**config.mk**
```make
export PLATFORM = asap7
export DESIGN_NAME = fwd_hazard_unit
export DESIGN_NICKNAME = d
export VERILOG_FILES = /design/src/rtl/fwd_pkg.sv /design/src/rtl/fwd_match.sv /design/src/rtl/fwd_hazard_unit.sv
export SDC_FILE = /design/constraint.sdc
export NUM_CORES = 1
export LEC_CHECK = 0
export BUFFER_PORTS_ARGS = -buffer_cell BUFx2_ASAP7_75t_R
export CELL_PAD_IN_SITES_DETAIL_PLACEMENT = 1
export CELL_PAD_IN_SITES_GLOBAL_PLACEMENT = 1
export CORE_MARGIN = 1
export CORE_UTILIZATION = 47
export CORNER = BC
export CTS_BUF_LIST = BUFx16f_ASAP7_75t_R
export CTS_CLUSTER_DIAMETER = 15
export DETAILED_ROUTE_END_ITERATION = 12
export PLACE_DENSITY_LB_ADDON = 0.1
export SKIP_LAST_GASP = 1
export SLEW_MARGIN = 15
export SYNTH_ARGS = -nofsm -noshare
export SYNTH_HDL_FRONTEND = slang
export SYNTH_SLANG_ARGS = --single-unit
```
**constraint.sdc**
```tcl
# times in ps, capacitances in fF
create_clock -name clk -period 330 [get_ports clk]
set_input_delay 16.5 -clock clk [delete_from_list [all_inputs] [get_ports clk]]
set_output_delay 16.5 -clock clk [all_outputs]
set_load 3 [all_outputs]
```
**src/rtl/fwd_pkg.sv**
```systemverilog
// Shared types for the EX-stage forwarding / hazard unit.
//   kind_e     : producer class carried down the pipeline with each writer
//   fwd_rec_t  : one downstream writer record (valid, rd, we, kind)
//   FWD_RF     : stage select meaning "read the register file"
//   is_link()  : producer's forwarded value is PC+4, not its result
package fwd_pkg;

    typedef enum logic [1:0] {
        NO_JUMP = 2'b00,
        JAL     = 2'b01,
        JAL_R   = 2'b10,
        LOAD    = 2'b11
    } kind_e;

    localparam int unsigned FWD_RF = 0;

    typedef struct packed {
        logic       valid;
        logic [4:0] rd;
        logic       we;
        kind_e      kind;
    } fwd_rec_t;

    function automatic logic is_link(input kind_e kind);
        return (kind == JAL) || (kind == JAL_R);
    endfunction

endpackage

```
**src/rtl/fwd_match.sv**
```systemverilog
// Priority matcher: compares one EX source register against the DEPTH
// downstream writer records and reports the youngest match.
//   rs   in  : EX source register
//   recs in  : writer records, index 1 = MEM (youngest) .. DEPTH (oldest)
//   hit  out : some record matches
//   k    out : stage of the youngest match (FWD_RF when no hit)
//   kind out : producer kind of the youngest match
module fwd_match
    import fwd_pkg::*;
#(
    parameter int unsigned DEPTH = 3,
    parameter int unsigned SW    = $clog2(DEPTH + 1)
) (
    input  logic [4:0]           rs,
    input  fwd_rec_t [DEPTH:1]   recs,
    output logic                 hit,
    output logic [SW-1:0]        k,
    output kind_e                kind
);

    // Walk oldest to youngest so the youngest match is the last one written.
    always_comb begin
        hit  = 1'b0;
        k    = SW'(FWD_RF);
        kind = NO_JUMP;
        for (int unsigned j = 0; j < DEPTH; j++) begin
            if (recs[DEPTH-j].valid && recs[DEPTH-j].we &&
                recs[DEPTH-j].rd == rs && rs != 5'd0) begin
                hit  = 1'b1;
                k    = SW'(DEPTH - j);
                kind = recs[DEPTH-j].kind;
            end
        end
    end

endmodule

```
**src/rtl/fwd_hazard_unit.sv**
```systemverilog
// Forwarding and load-use hazard unit sitting beside the EX stage.
//   clk, rst      : clock, asynchronous active-high reset
//   ex_valid/ex_rd/ex_reg_we/ex_kind : EX writer info, enters stage 1
//   ex_rs         : NUM_SRC packed 5-bit EX source registers
//   ext_stall     : pipeline freeze, all records hold
//   fwd_stage     : per operand, 0 = register file, k = forward from stage k
//   fwd_link      : per operand, forward PC+4 of that stage instead of result
//   hazard_stall  : load-use stall, bubble into stage 1
//   stall_count   : cycles with hazard_stall=1 and ext_stall=0 (wraps)
module fwd_hazard_unit
    import fwd_pkg::*;
#(
    parameter int unsigned NUM_SRC  = 2,
    parameter int unsigned DEPTH    = 3,
    parameter int unsigned LOAD_LAT = 1,
    parameter int unsigned CNT_W    = 32,
    parameter int unsigned SW       = $clog2(DEPTH + 1)
) (
    input  logic                    clk,
    input  logic                    rst,
    input  logic                    ex_valid,
    input  logic [4:0]              ex_rd,
    input  logic                    ex_reg_we,
    input  logic [1:0]              ex_kind,
    input  logic [NUM_SRC*5-1:0]    ex_rs,
    input  logic                    ext_stall,
    output logic [NUM_SRC*SW-1:0]   fwd_stage,
    output logic [NUM_SRC-1:0]      fwd_link,
    output logic                    hazard_stall,
    output logic [CNT_W-1:0]        stall_count
);

    fwd_rec_t [DEPTH:1] rec;
    fwd_rec_t           ex_rec;

    logic [NUM_SRC-1:0] hit;
    logic [SW-1:0]      k_sel    [NUM_SRC];
    kind_e              kind_sel [NUM_SRC];
    logic [NUM_SRC-1:0] load_use;

    always_comb begin
        ex_rec.valid = ex_valid;
        ex_rec.rd    = ex_rd;
        ex_rec.we    = ex_reg_we;
        ex_rec.kind  = kind_e'(ex_kind);
    end

    always_ff @(posedge clk or posedge rst) begin
        if (rst) begin
            rec <= '0;
        end else if (!ext_stall) begin
            for (int unsigned s = 2; s <= DEPTH; s++) begin
                rec[s] <= rec[s-1];
            end
            rec[1] <= hazard_stall ? fwd_rec_t'('0) : ex_rec;
        end
    end

    for (genvar i = 0; i < NUM_SRC; i++) begin : g_match
        fwd_match #(
            .DEPTH (DEPTH),
            .SW    (SW)
        ) u_match (
            .rs   (ex_rs[5*i +: 5]),
            .recs (rec),
            .hit  (hit[i]),
            .k    (k_sel[i]),
            .kind (kind_sel[i])
        );
    end

    // Only the winning match matters: an older load behind a younger
    // non-load writer of the same register never stalls.
    always_comb begin
        load_use = '0;
        for (int unsigned i = 0; i < NUM_SRC; i++) begin
            load_use[i] = hit[i] && (kind_sel[i] == LOAD) &&
                          (32'(k_sel[i]) <= LOAD_LAT);
        end
    end

    assign hazard_stall = |load_use;

    always_comb begin
        fwd_stage = '0;
        fwd_link  = '0;
        if (!hazard_stall) begin
            for (int unsigned i = 0; i < NUM_SRC; i++) begin
                fwd_stage[i*SW +: SW] = hit[i] ? k_sel[i] : SW'(FWD_RF);
                fwd_link[i]           = hit[i] && is_link(kind_sel[i]);
            end
        end
    end

    always_ff @(posedge clk or posedge rst) begin
        if (rst) begin
            stall_count <= '0;
        end else if (hazard_stall && !ext_stall) begin
            stall_count <= stall_count + CNT_W'(1);
        end
    end

endmodule

```
Yosys cells after proc, flatten, opt, wreduce, memory -nomap -nowiden
Cells that the tools add are included.
{"block": "word_totals", "out_inout_bits": 39, "input_bits": 22, "register_bits": 59, "n_memories": 0, "ramBits": 0, "romBits": 0, "latchBits": 0}
{"block": "classes", "n_shift": 0, "n_reduce_logical": 28, "n_eq_ne": 12, "mul": 0, "muxes": 23, "n_lt_le_gt_ge": 2, "n_div": 0, "n_addsub": 1, "bitwise": 0}
{"op": "32-bit by 1-bit adder with 32-bit output, second input constant", "count": 1}
{"op": "5-bit equality test", "count": 6}
{"op": "2-bit two-way mux", "count": 15}
{"op": "1-bit logical AND", "count": 22}
{"op": "5-bit nonzero test", "count": 2}
{"op": "9-bit two-way mux", "count": 1}
{"op": "2-bit equality test, second input constant", "count": 4}
{"op": "1-bit two-way mux", "count": 6}
{"op": "2-bit by 1-bit equality test with 1-bit output, second input constant", "count": 2}
{"op": "2-bit by 1-bit <= comparator with 1-bit output, second input constant", "count": 2}
{"op": "4-bit two-way mux", "count": 1}
{"op": "1-bit logical OR", "count": 2}
{"op": "2-bit OR reduction", "count": 1}
{"op": "1-bit logical NOT", "count": 1}

Depth between registers and ports, before layout
Gate-level depths: netlist (run 1).
{"block": "depth", "depth_word": 11, "depth_mapped": 8}

Modules after synthesis
Synthesis (run 1) repeated with hierarchy kept, for this count alone.
{"block": "hier_totals", "hier_cells": 367, "hier_area_um2": 52.386}
{"module": "fwd_hazard_unit", "area_each_um2": 42.792, "instances": 1, "cells_each": 287}
{"module": "fwd_match", "area_each_um2": 4.797, "instances": 2, "cells_each": 40}

Least setup slack after synthesis (run 1)
No wires, ideal clock.
{"block": "synth_path", "path_kind": "register to register", "start": "register stall_count[0]", "end": "register stall_count[28]", "setup_time_ps": 15.4, "t_arrival_ps": 252.0, "required_time_ps": 314.6, "synth_period_minus_slack_ps": 267.5, "path_stages_with_launch": 9, "path_buffers": 2, "path_slack_ps": 62.5, "path_cell_list": "DFFASRHQNx1 > OR3x2 > OR4x2 > OR4x1 > BUFx6f > OR3x2 > BUFx6f > OR5x1 > XNOR2x1"}
{"block": "synth_via", "elab_chain_len": 1}
{"element": "start, declared", "line_no": "fwd_hazard_unit.sv:30", "text": "output logic [CNT_W-1:0] stall_count"}
{"element": "start signal, assigned", "line_no": "fwd_hazard_unit.sv:99", "text": "stall_count <= stall_count + CNT_W'(1);"}
{"element": "32-bit by 1-bit adder with 32-bit output", "line_no": "fwd_hazard_unit.sv:99"}
No other way between the ends.
A chain may end at the register's enable or synchronous reset.

Final worst setup path (run 1)
{"block": "layout_path", "start": "register stall_count[0]", "end": "register stall_count[21]"}
The elaborated chain is that of the path after synthesis.

==> run summary, run 1 <==
• **final slew viol count** 0
• **cell area after synthesis** 51.4 um^2
• **post-detailed-routing wire length** 1.03 mm
• **setup tns final** 0 ps
• **post-cts resize count** 0
• **average wire per standard cell** 1.90 um
• **detailed-route DRC error count** 0
• **part of the Yosys area used for sequential elements** 43.5%
• **Cell Count Post-Placement** 525
• **filler cell count** 755
• **maximum frequency from static timing analysis** 3.40 GHz
• **area enclosed by the die boundary** 155 um^2
• **top cell type by total area after synthesis** DFFASRHQNx1_ASAP7_75t_R
• **largest cells by area after synthesis** DFFASRHQNx1_ASAP7_75t_R (44%), XOR2x2_ASAP7_75t_R (7.8%), XNOR2x2_ASAP7_75t_R (7.2%), INVx1_ASAP7_75t_R (4.1%), OR4x1_ASAP7_75t_R (3.2%)
• **setup repair after global routing missed its margin** no
• **worst skew pair latency** 38 ps
• **Initial DRC Count** 86
• **count of pins on the block boundary** 61
• **Critical Path Source Type** register
• **count of standard-cell rows** 38
• **largest voltage drop on the vdd net** 0.00468 V
• **cell area power density** 11400 nW/um^2
• **leakage power** 35.5 nW
• **share of cells above drive strength 1** 37.1%
• **worst setup slack for register-to-register paths** 36 ps
• **drt pass-1 iters** 2
• **Synth warnings** 1
• **data required time at the worst endpoint** 351 ps
• **largest net degree at the start of global routing** 37
• **outcome** finished clean
• **tightest slew margin relative to the limit** 49.4%
• **clk sink count** 59
• **vertical die dimension** 12.5 um
• **Placer Congestion** 0.527
• **worst path arrival time** 315 ps
• **CP Class** reg2reg
• **Maximum Capacitance Violations** 0
• **maximum clock path buffer count** 2
• **root buffer cell** BUFx16f_ASAP7_75t_R
• **initial standard-cell utilization of the core** 48.1%
• **clock slew at reported path FFs** 8 ps
• **total gr overflow** 0
• **count of final setup violators** 0
• **remaining number of nets flagged by the antenna check after routing** 0
• **portion of synthesized cell area occupied by the leading cell type** 43.5%
• **Final Instance Count excl. Fillers** 542
• **final antenna diode count** 0
• **gate count after technology mapping** 340
• **Critical Path Sink Type** register
• **clock skew** 4.83 ps
• **Via density** 6.46
• **count of H-tree levels built during CTS** 3
• **area inside the core boundary** 107 um^2
• **highest fanout seen on the critical path** 15
• **hpwl dp** 771 um
• **endpoints failing hold** 0
• **Port-buffer cells** 60
• **first-pass GRT wire length** 1.69 mm
• **portion of the clock cycle consumed by the worst path in the final layout** 89.1%
• **DR vias** 3503
• **minimum period implied by the final worst setup slack** 294 ps
• **GRT Total Usage** 8.64%
• **clock tree from TritonCTS** built
• **overall die width** 12.5 um
• **number of global-route vias before repair** 3508
• **sum of internal, switching and leakage power** 0.724 mW
• **commonest non-fill, non-tap cells in the layout** BUFx2_ASAP7_75t_R (61), DFFASRHQNx1_ASAP7_75t_R (59), TIEHIx1_ASAP7_75t_R (59)
• **flip-flop and latch count after synthesis** 59
• **commonest non-fill, non-tap cell in the layout** BUFx2_ASAP7_75t_R
• **NumNets Final** 483
• **number of CTS-inserted buffers** 9
• **slew at the pin closest to its max-slew limit** 162 ps
• **post-synthesis area per instance** 0.151 um^2
• **worst min path class** in2reg
• **area grow syn2layout** 23.0%
• **count of distinct cell types in the synthesized netlist** 32
## synth_stat cells
cell	count
OA21x2_ASAP7_75t_R	12
XOR2x2_ASAP7_75t_R	25
OR3x1_ASAP7_75t_R	16
OAI21x1_ASAP7_75t_R	4
XNOR2x2_ASAP7_75t_R	23
OA211x2_ASAP7_75t_R	4
NOR2x1_ASAP7_75t_R	6
OR4x2_ASAP7_75t_R	3
TIEHIx1_ASAP7_75t_R	1
OAI22x1_ASAP7_75t_R	1
XNOR2x1_ASAP7_75t_R	9
INVx1_ASAP7_75t_R	48
OR3x2_ASAP7_75t_R	3
AO21x1_ASAP7_75t_R	10
OR4x1_ASAP7_75t_R	16
AO211x2_ASAP7_75t_R	2
AOI211x1_ASAP7_75t_R	2
AND2x2_ASAP7_75t_R	18
AOI21x1_ASAP7_75t_R	7
AND4x1_ASAP7_75t_R	3
AOI221x1_ASAP7_75t_R	1
AND3x1_ASAP7_75t_R	18
OR3x4_ASAP7_75t_R	2
AND5x1_ASAP7_75t_R	3
DFFASRHQNx1_ASAP7_75t_R	59
NAND2x1_ASAP7_75t_R	18
NAND3x1_ASAP7_75t_R	2
OR2x2_ASAP7_75t_R	2
BUFx6f_ASAP7_75t_R	2
AOI22x1_ASAP7_75t_R	2
BUFx2_ASAP7_75t_R	10
OR5x1_ASAP7_75t_R	8
## kinds of logic after synthesis
kind of cell    count (synthesis)  share of synthesized area (%)
flops                          59                           43.5
buf+inv                        60                           6.07
other cells                     1                         0.0851
compound gates                 45                           10.3
xor+xnor                       57                           18.0
simple gates                  118                           22.0
## per-layer routing
layer | wire (um) | share of wire, % | GRT usage (%) | vias up
M7 | 0 | 0 | 0 | -
M5 | 39 | 3.8 | 3.17 | 0
M2 | 384 | 37 | 18.5 | 1994
M4 | 78 | 7.6 | 2.98 | 43
M3 | 527 | 51 | 17.8 | 161
M1 | - | - | - | 1305
M6 | 0 | 0 | 0 | 0
## flip-flops by register name (all words and copies together), names as in the netlist
register / cells
stall_count: 32
rec: 27
## where the power goes
| group | leakage, nW | switching, mW | internal [mW] |
|---|---|---|---|
| Sequential | 6.56 | 0.0183 | 0.207 |
| Combinational | 25.7 | 0.0521 | 0.0600 |
| Clock | 3.20 | 0.132 | 0.254 |
## per-stage QoR
step	worst slack, ps	utilization (%)	area [um^2]	hold WS (ps)
4_1_cts	34.6	59.1	63.1	2.36
3_5_place_dp	41.7	55.9	59.8	40.3
3_3_place_gp	45.5	55.9	59.8	39.8
5_1_grt	25.3	59.1	63.2	1.29
2_1_floorplan	62.5	-	53.9	27.7
6_report	36.0	59.1	63.2	1.22
## path summary, 6_finish.rpt
check	startpoint	to	cells past startpoint
worst min-delay path	ex_rd[4]	rec[7]	3
worst max-delay path	stall_count[0]	stall_count[21]	6
worst min register to register	rec[17]	rec[26]	1
min in group asynchronous	rst	rec[19]	2
max in group asynchronous	rst	rec[24]	3
worst max register to register	stall_count[0]	stall_count[21]	6
## timing repair
item / 4_1_cts / 5_1_grt
setup buffers: 0 / 0
hold buffers: 0 / 1
endpoints found under the hold margin: 0 / 1
## final cells by class
type	count	area, um^2	area share (%)
Sequential cell	59	22.4	35.4
Tie cell	59	2.58	4.08
Inverter	48	2.10	3.32
Multi-Input combinational cell	220	25.9	40.9
Clock buffer	9	2.89	4.57
Clock inverter	7	0.437	0.692
Timing Repair Buffer	64	4.77	7.54
Tap cell	76	2.22	3.51
## critical path: stages (launching register included)
cell	delay, ps
DFFASRHQNx1_ASAP7_75t_R	49
OR3x2_ASAP7_75t_R	34
OR4x2_ASAP7_75t_R	38
OR4x1_ASAP7_75t_R	45
OR3x2_ASAP7_75t_R	46
OR5x1_ASAP7_75t_R	38
XNOR2x2_ASAP7_75t_R	22
No activity file was read; power rests on OpenSTA's default activity.
==> run 2: changes to the inputs <==
- CAP_MARGIN: unset -> 20
- HOLD_SLACK_MARGIN: unset -> 3.0
- MAX_ROUTING_LAYER: unset -> M5
==> run 2 against run 1 <==
Compared with the run above:
- clock skew down 2.0 ps
- worst setup slack worse by 0.54 ps
- sequential share of layout area down 0.25 points
- die area unchanged
- critical path depth unchanged
- global-route usage up 2.7 points
- clock power about the same
- largest cell class unchanged
==> run summary, run 2 (same netlist as run 1, synthesis figures left out) <==
• **tightest slew margin relative to the limit** 49.4%, about the same
• **post-placement setup slack** 41.7 ps, about the same
• **minimum setup slack in the final design** 35.5 ps, was 36.0 ps
• **count of H-tree levels built during CTS** 3, unchanged
• **beginning of the worst register-to-register path** stall_count[0], unchanged
• **worst setup slack for register-to-register paths** 38 ps, was 36 ps
• **total gr overflow** 0, unchanged
• **Critical Path Source Type** register, unchanged
• **hpwl dp** 787 um, was 771 um
• **Cell Count Post-Placement** 525, unchanged
• **minimum period implied by the final worst setup slack** 295 ps, was 294 ps
• **setup repair after global routing missed its margin** no, unchanged
• **Layout Utilization** 59.5%, was 59.1%
• **worst path arrival time** 278 ps, was 315 ps
• **post-detailed-routing wire length** 1.03 mm, about the same
• **largest net degree at the start of global routing** 37, unchanged
• **clock slew at reported path FFs** 7 ps, was 8 ps
• **Maximum Capacitance Violations** 0, unchanged
• **share of cells above drive strength 1** 37.9%, was 37.1%
• **count of pins on the block boundary** 61, unchanged
• **register with the most flip-flops** stall_count, unchanged
• **overall die width** 12.5 um, unchanged
• **detailed-route DRC error count** 0, unchanged
• **sum of internal, switching and leakage power** 0.726 mW, was 0.724 mW
• **endpoints failing hold** 0, unchanged
• **maximum frequency from static timing analysis** 3.40 GHz, about the same
• **maximum clock path buffer count** 2, unchanged
• **CP Class** reg2out, was reg2reg
• **slew at the pin closest to its max-slew limit** 162 ps, about the same
• **clk sink count** 59, unchanged
• **root buffer cell** BUFx16f_ASAP7_75t_R, unchanged
• **portion of the clock cycle consumed by the worst path in the final layout** 89.2%, was 89.1%
• **clock tree from TritonCTS** built, unchanged
• **leakage power** 35.7 nW, was 35.5 nW
• **Port-buffer cells** 60, unchanged
• **Critical Path Sink Type** output port, was register
• **remaining number of nets flagged by the antenna check after routing** 0, unchanged
• **Reg-to-Reg End** stall_count[21], unchanged
• **initial standard-cell utilization of the core** 48.1%, unchanged
• **largest voltage drop on the vdd net** 0.00522 V, was 0.00468 V
• **area inside the core boundary** 107 um^2, unchanged
• **count of final setup violators** 0, unchanged
• **Final Instance Count excl. Fillers** 548, was 542
• **first-pass GRT wire length** 1.72 mm, was 1.69 mm
• **number of global-route vias before repair** 3552, was 3508
• **drt pass-1 iters** 4, was 2
• **r2r worst-path depth** 6, unchanged
• **clock skew** 2.88 ps, was 4.83 ps
• **vertical die dimension** 12.5 um, unchanged
• **Placer Congestion** 0.529, was 0.527
• **highest fanout seen on the critical path** 14, was 15
• **final slew viol count** 0, unchanged
• **commonest non-fill, non-tap cell in the layout** BUFx2_ASAP7_75t_R, unchanged
• **number of flip-flops under the largest register name** 32, unchanged
• **hold_sp** ex_valid, was ex_rd[4]
• **data required time at the worst endpoint** 314 ps, was 351 ps
• **top sig layer** M5, unchanged
• **setup tns final** 0 ps, unchanged
• **number of CTS-inserted buffers** 9, unchanged
• **area grow syn2layout** 23.9%, was 23.0%
• **Initial DRC Count** 82, was 86
• **Hold Path Depth** 3, unchanged
• **total routed wire length on the M2 layer** 387 um, was 384 um
• **outcome** finished clean, unchanged
• **NumNets Final** 489, was 483
• **hold endpoint** rec[8], was rec[7]
• **DR vias** 3504, was 3503
• **GRT Total Usage** 11.3%, was 8.64%
• **count of standard-cell rows** 38, unchanged
• **average wire per standard cell** 1.88 um, was 1.90 um
• **Via density** 6.39, was 6.46
• **worst min path class** in2reg, unchanged
• **Setup crit start** rec[7], was stall_count[0]
• **post-CTS setup buffer count** 0, unchanged
• **routed length on M4** 75 um, was 78 um
• **final antenna diode count** 0, unchanged
• **area enclosed by the die boundary** 155 um^2, unchanged
• **registers with the most flip-flops** stall_count x32, rec x27, unchanged
• **commonest non-fill, non-tap cells in the layout** BUFx2_ASAP7_75t_R (67), DFFASRHQNx1_ASAP7_75t_R (59), TIEHIx1_ASAP7_75t_R (59), was BUFx2_ASAP7_75t_R (61), DFFASRHQNx1_ASAP7_75t_R (59), TIEHIx1_ASAP7_75t_R (59)
• **worst skew pair latency** 37 ps, was 38 ps
• **total length of routed M3 wires** 532 um, was 527 um
• **cell area power density** 11400 nW/um^2, about the same
-- run 2: timing repair --
action | 4_1_cts | 5_1_grt
endpoints found under the hold margin | 7 | 0
resized for setup | 0 | 0
hold buffers | 7 | 0
-- run 2: worst max-delay path, stage by stage (launching register included) --
cell and delay [ps]:
DFFASRHQNx1_ASAP7_75t_R 49, XOR2x2_ASAP7_75t_R 28, AND4x1_ASAP7_75t_R 36, AOI22x1_ASAP7_75t_R 14, OR3x1_ASAP7_75t_R 49, OA211x2_ASAP7_75t_R 45, BUFx2_ASAP7_75t_R 18
-- run 2: per-layer routing --
metal | vias up | track usage (%)
M7 | - | -
M6 | 0 | -
M5 | 0 | 2.98
M4 | 42 | 2.72
M3 | 171 | 18.1
M2 | 1975 | 18.8
M1 | 1316 | -
-- run 2: area by class of cell --
class	instances	area [um^2]
Clock buffer	9	2.89
Sequential cell	59	22.4
Inverter	48	2.10
Timing Repair Buffer	70	5.21
Multi-Input combinational cell	220	25.9
Tie cell	59	2.58
Fill cell	758	43.3
Clock inverter	7	0.452
Tap cell	76	2.22
-- run 2: per-stage QoR --
stage | instance area, um^2 | hold slack [ps]
2_1_floorplan | 53.9 | 27.7
3_3_place_gp | 59.8 | 39.9
3_5_place_dp | 59.8 | 40.2
4_1_cts | 63.7 | 3.09
5_1_grt | 63.7 | 3.76
6_report | 63.7 | 3.95
-- run 2: power breakdown --
| group | total (mW) | internal, mW | switching, mW |
|---|---|---|---|
| clock | 0.386 | 0.255 | 0.131 |
| combinational | 0.114 | 0.0612 | 0.0526 |
| sequential | 0.226 | 0.207 | 0.0183 |
-- run 2: worst max path at each step --
| stage | to | slack (ps) | cells after the start |
|---|---|---|---|
| final | fwd_stage[1] | 35 | 6 |
| after global routing | fwd_stage[1] | 27 | 6 |
| after CTS | fwd_stage[1] | 34 | 6 |
| after detailed placement | stall_count[21] | 42 | 6 |
| after global placement | stall_count[21] | 45 | 6 |
| after floorplan | stall_count[28] | 63 | 8 |
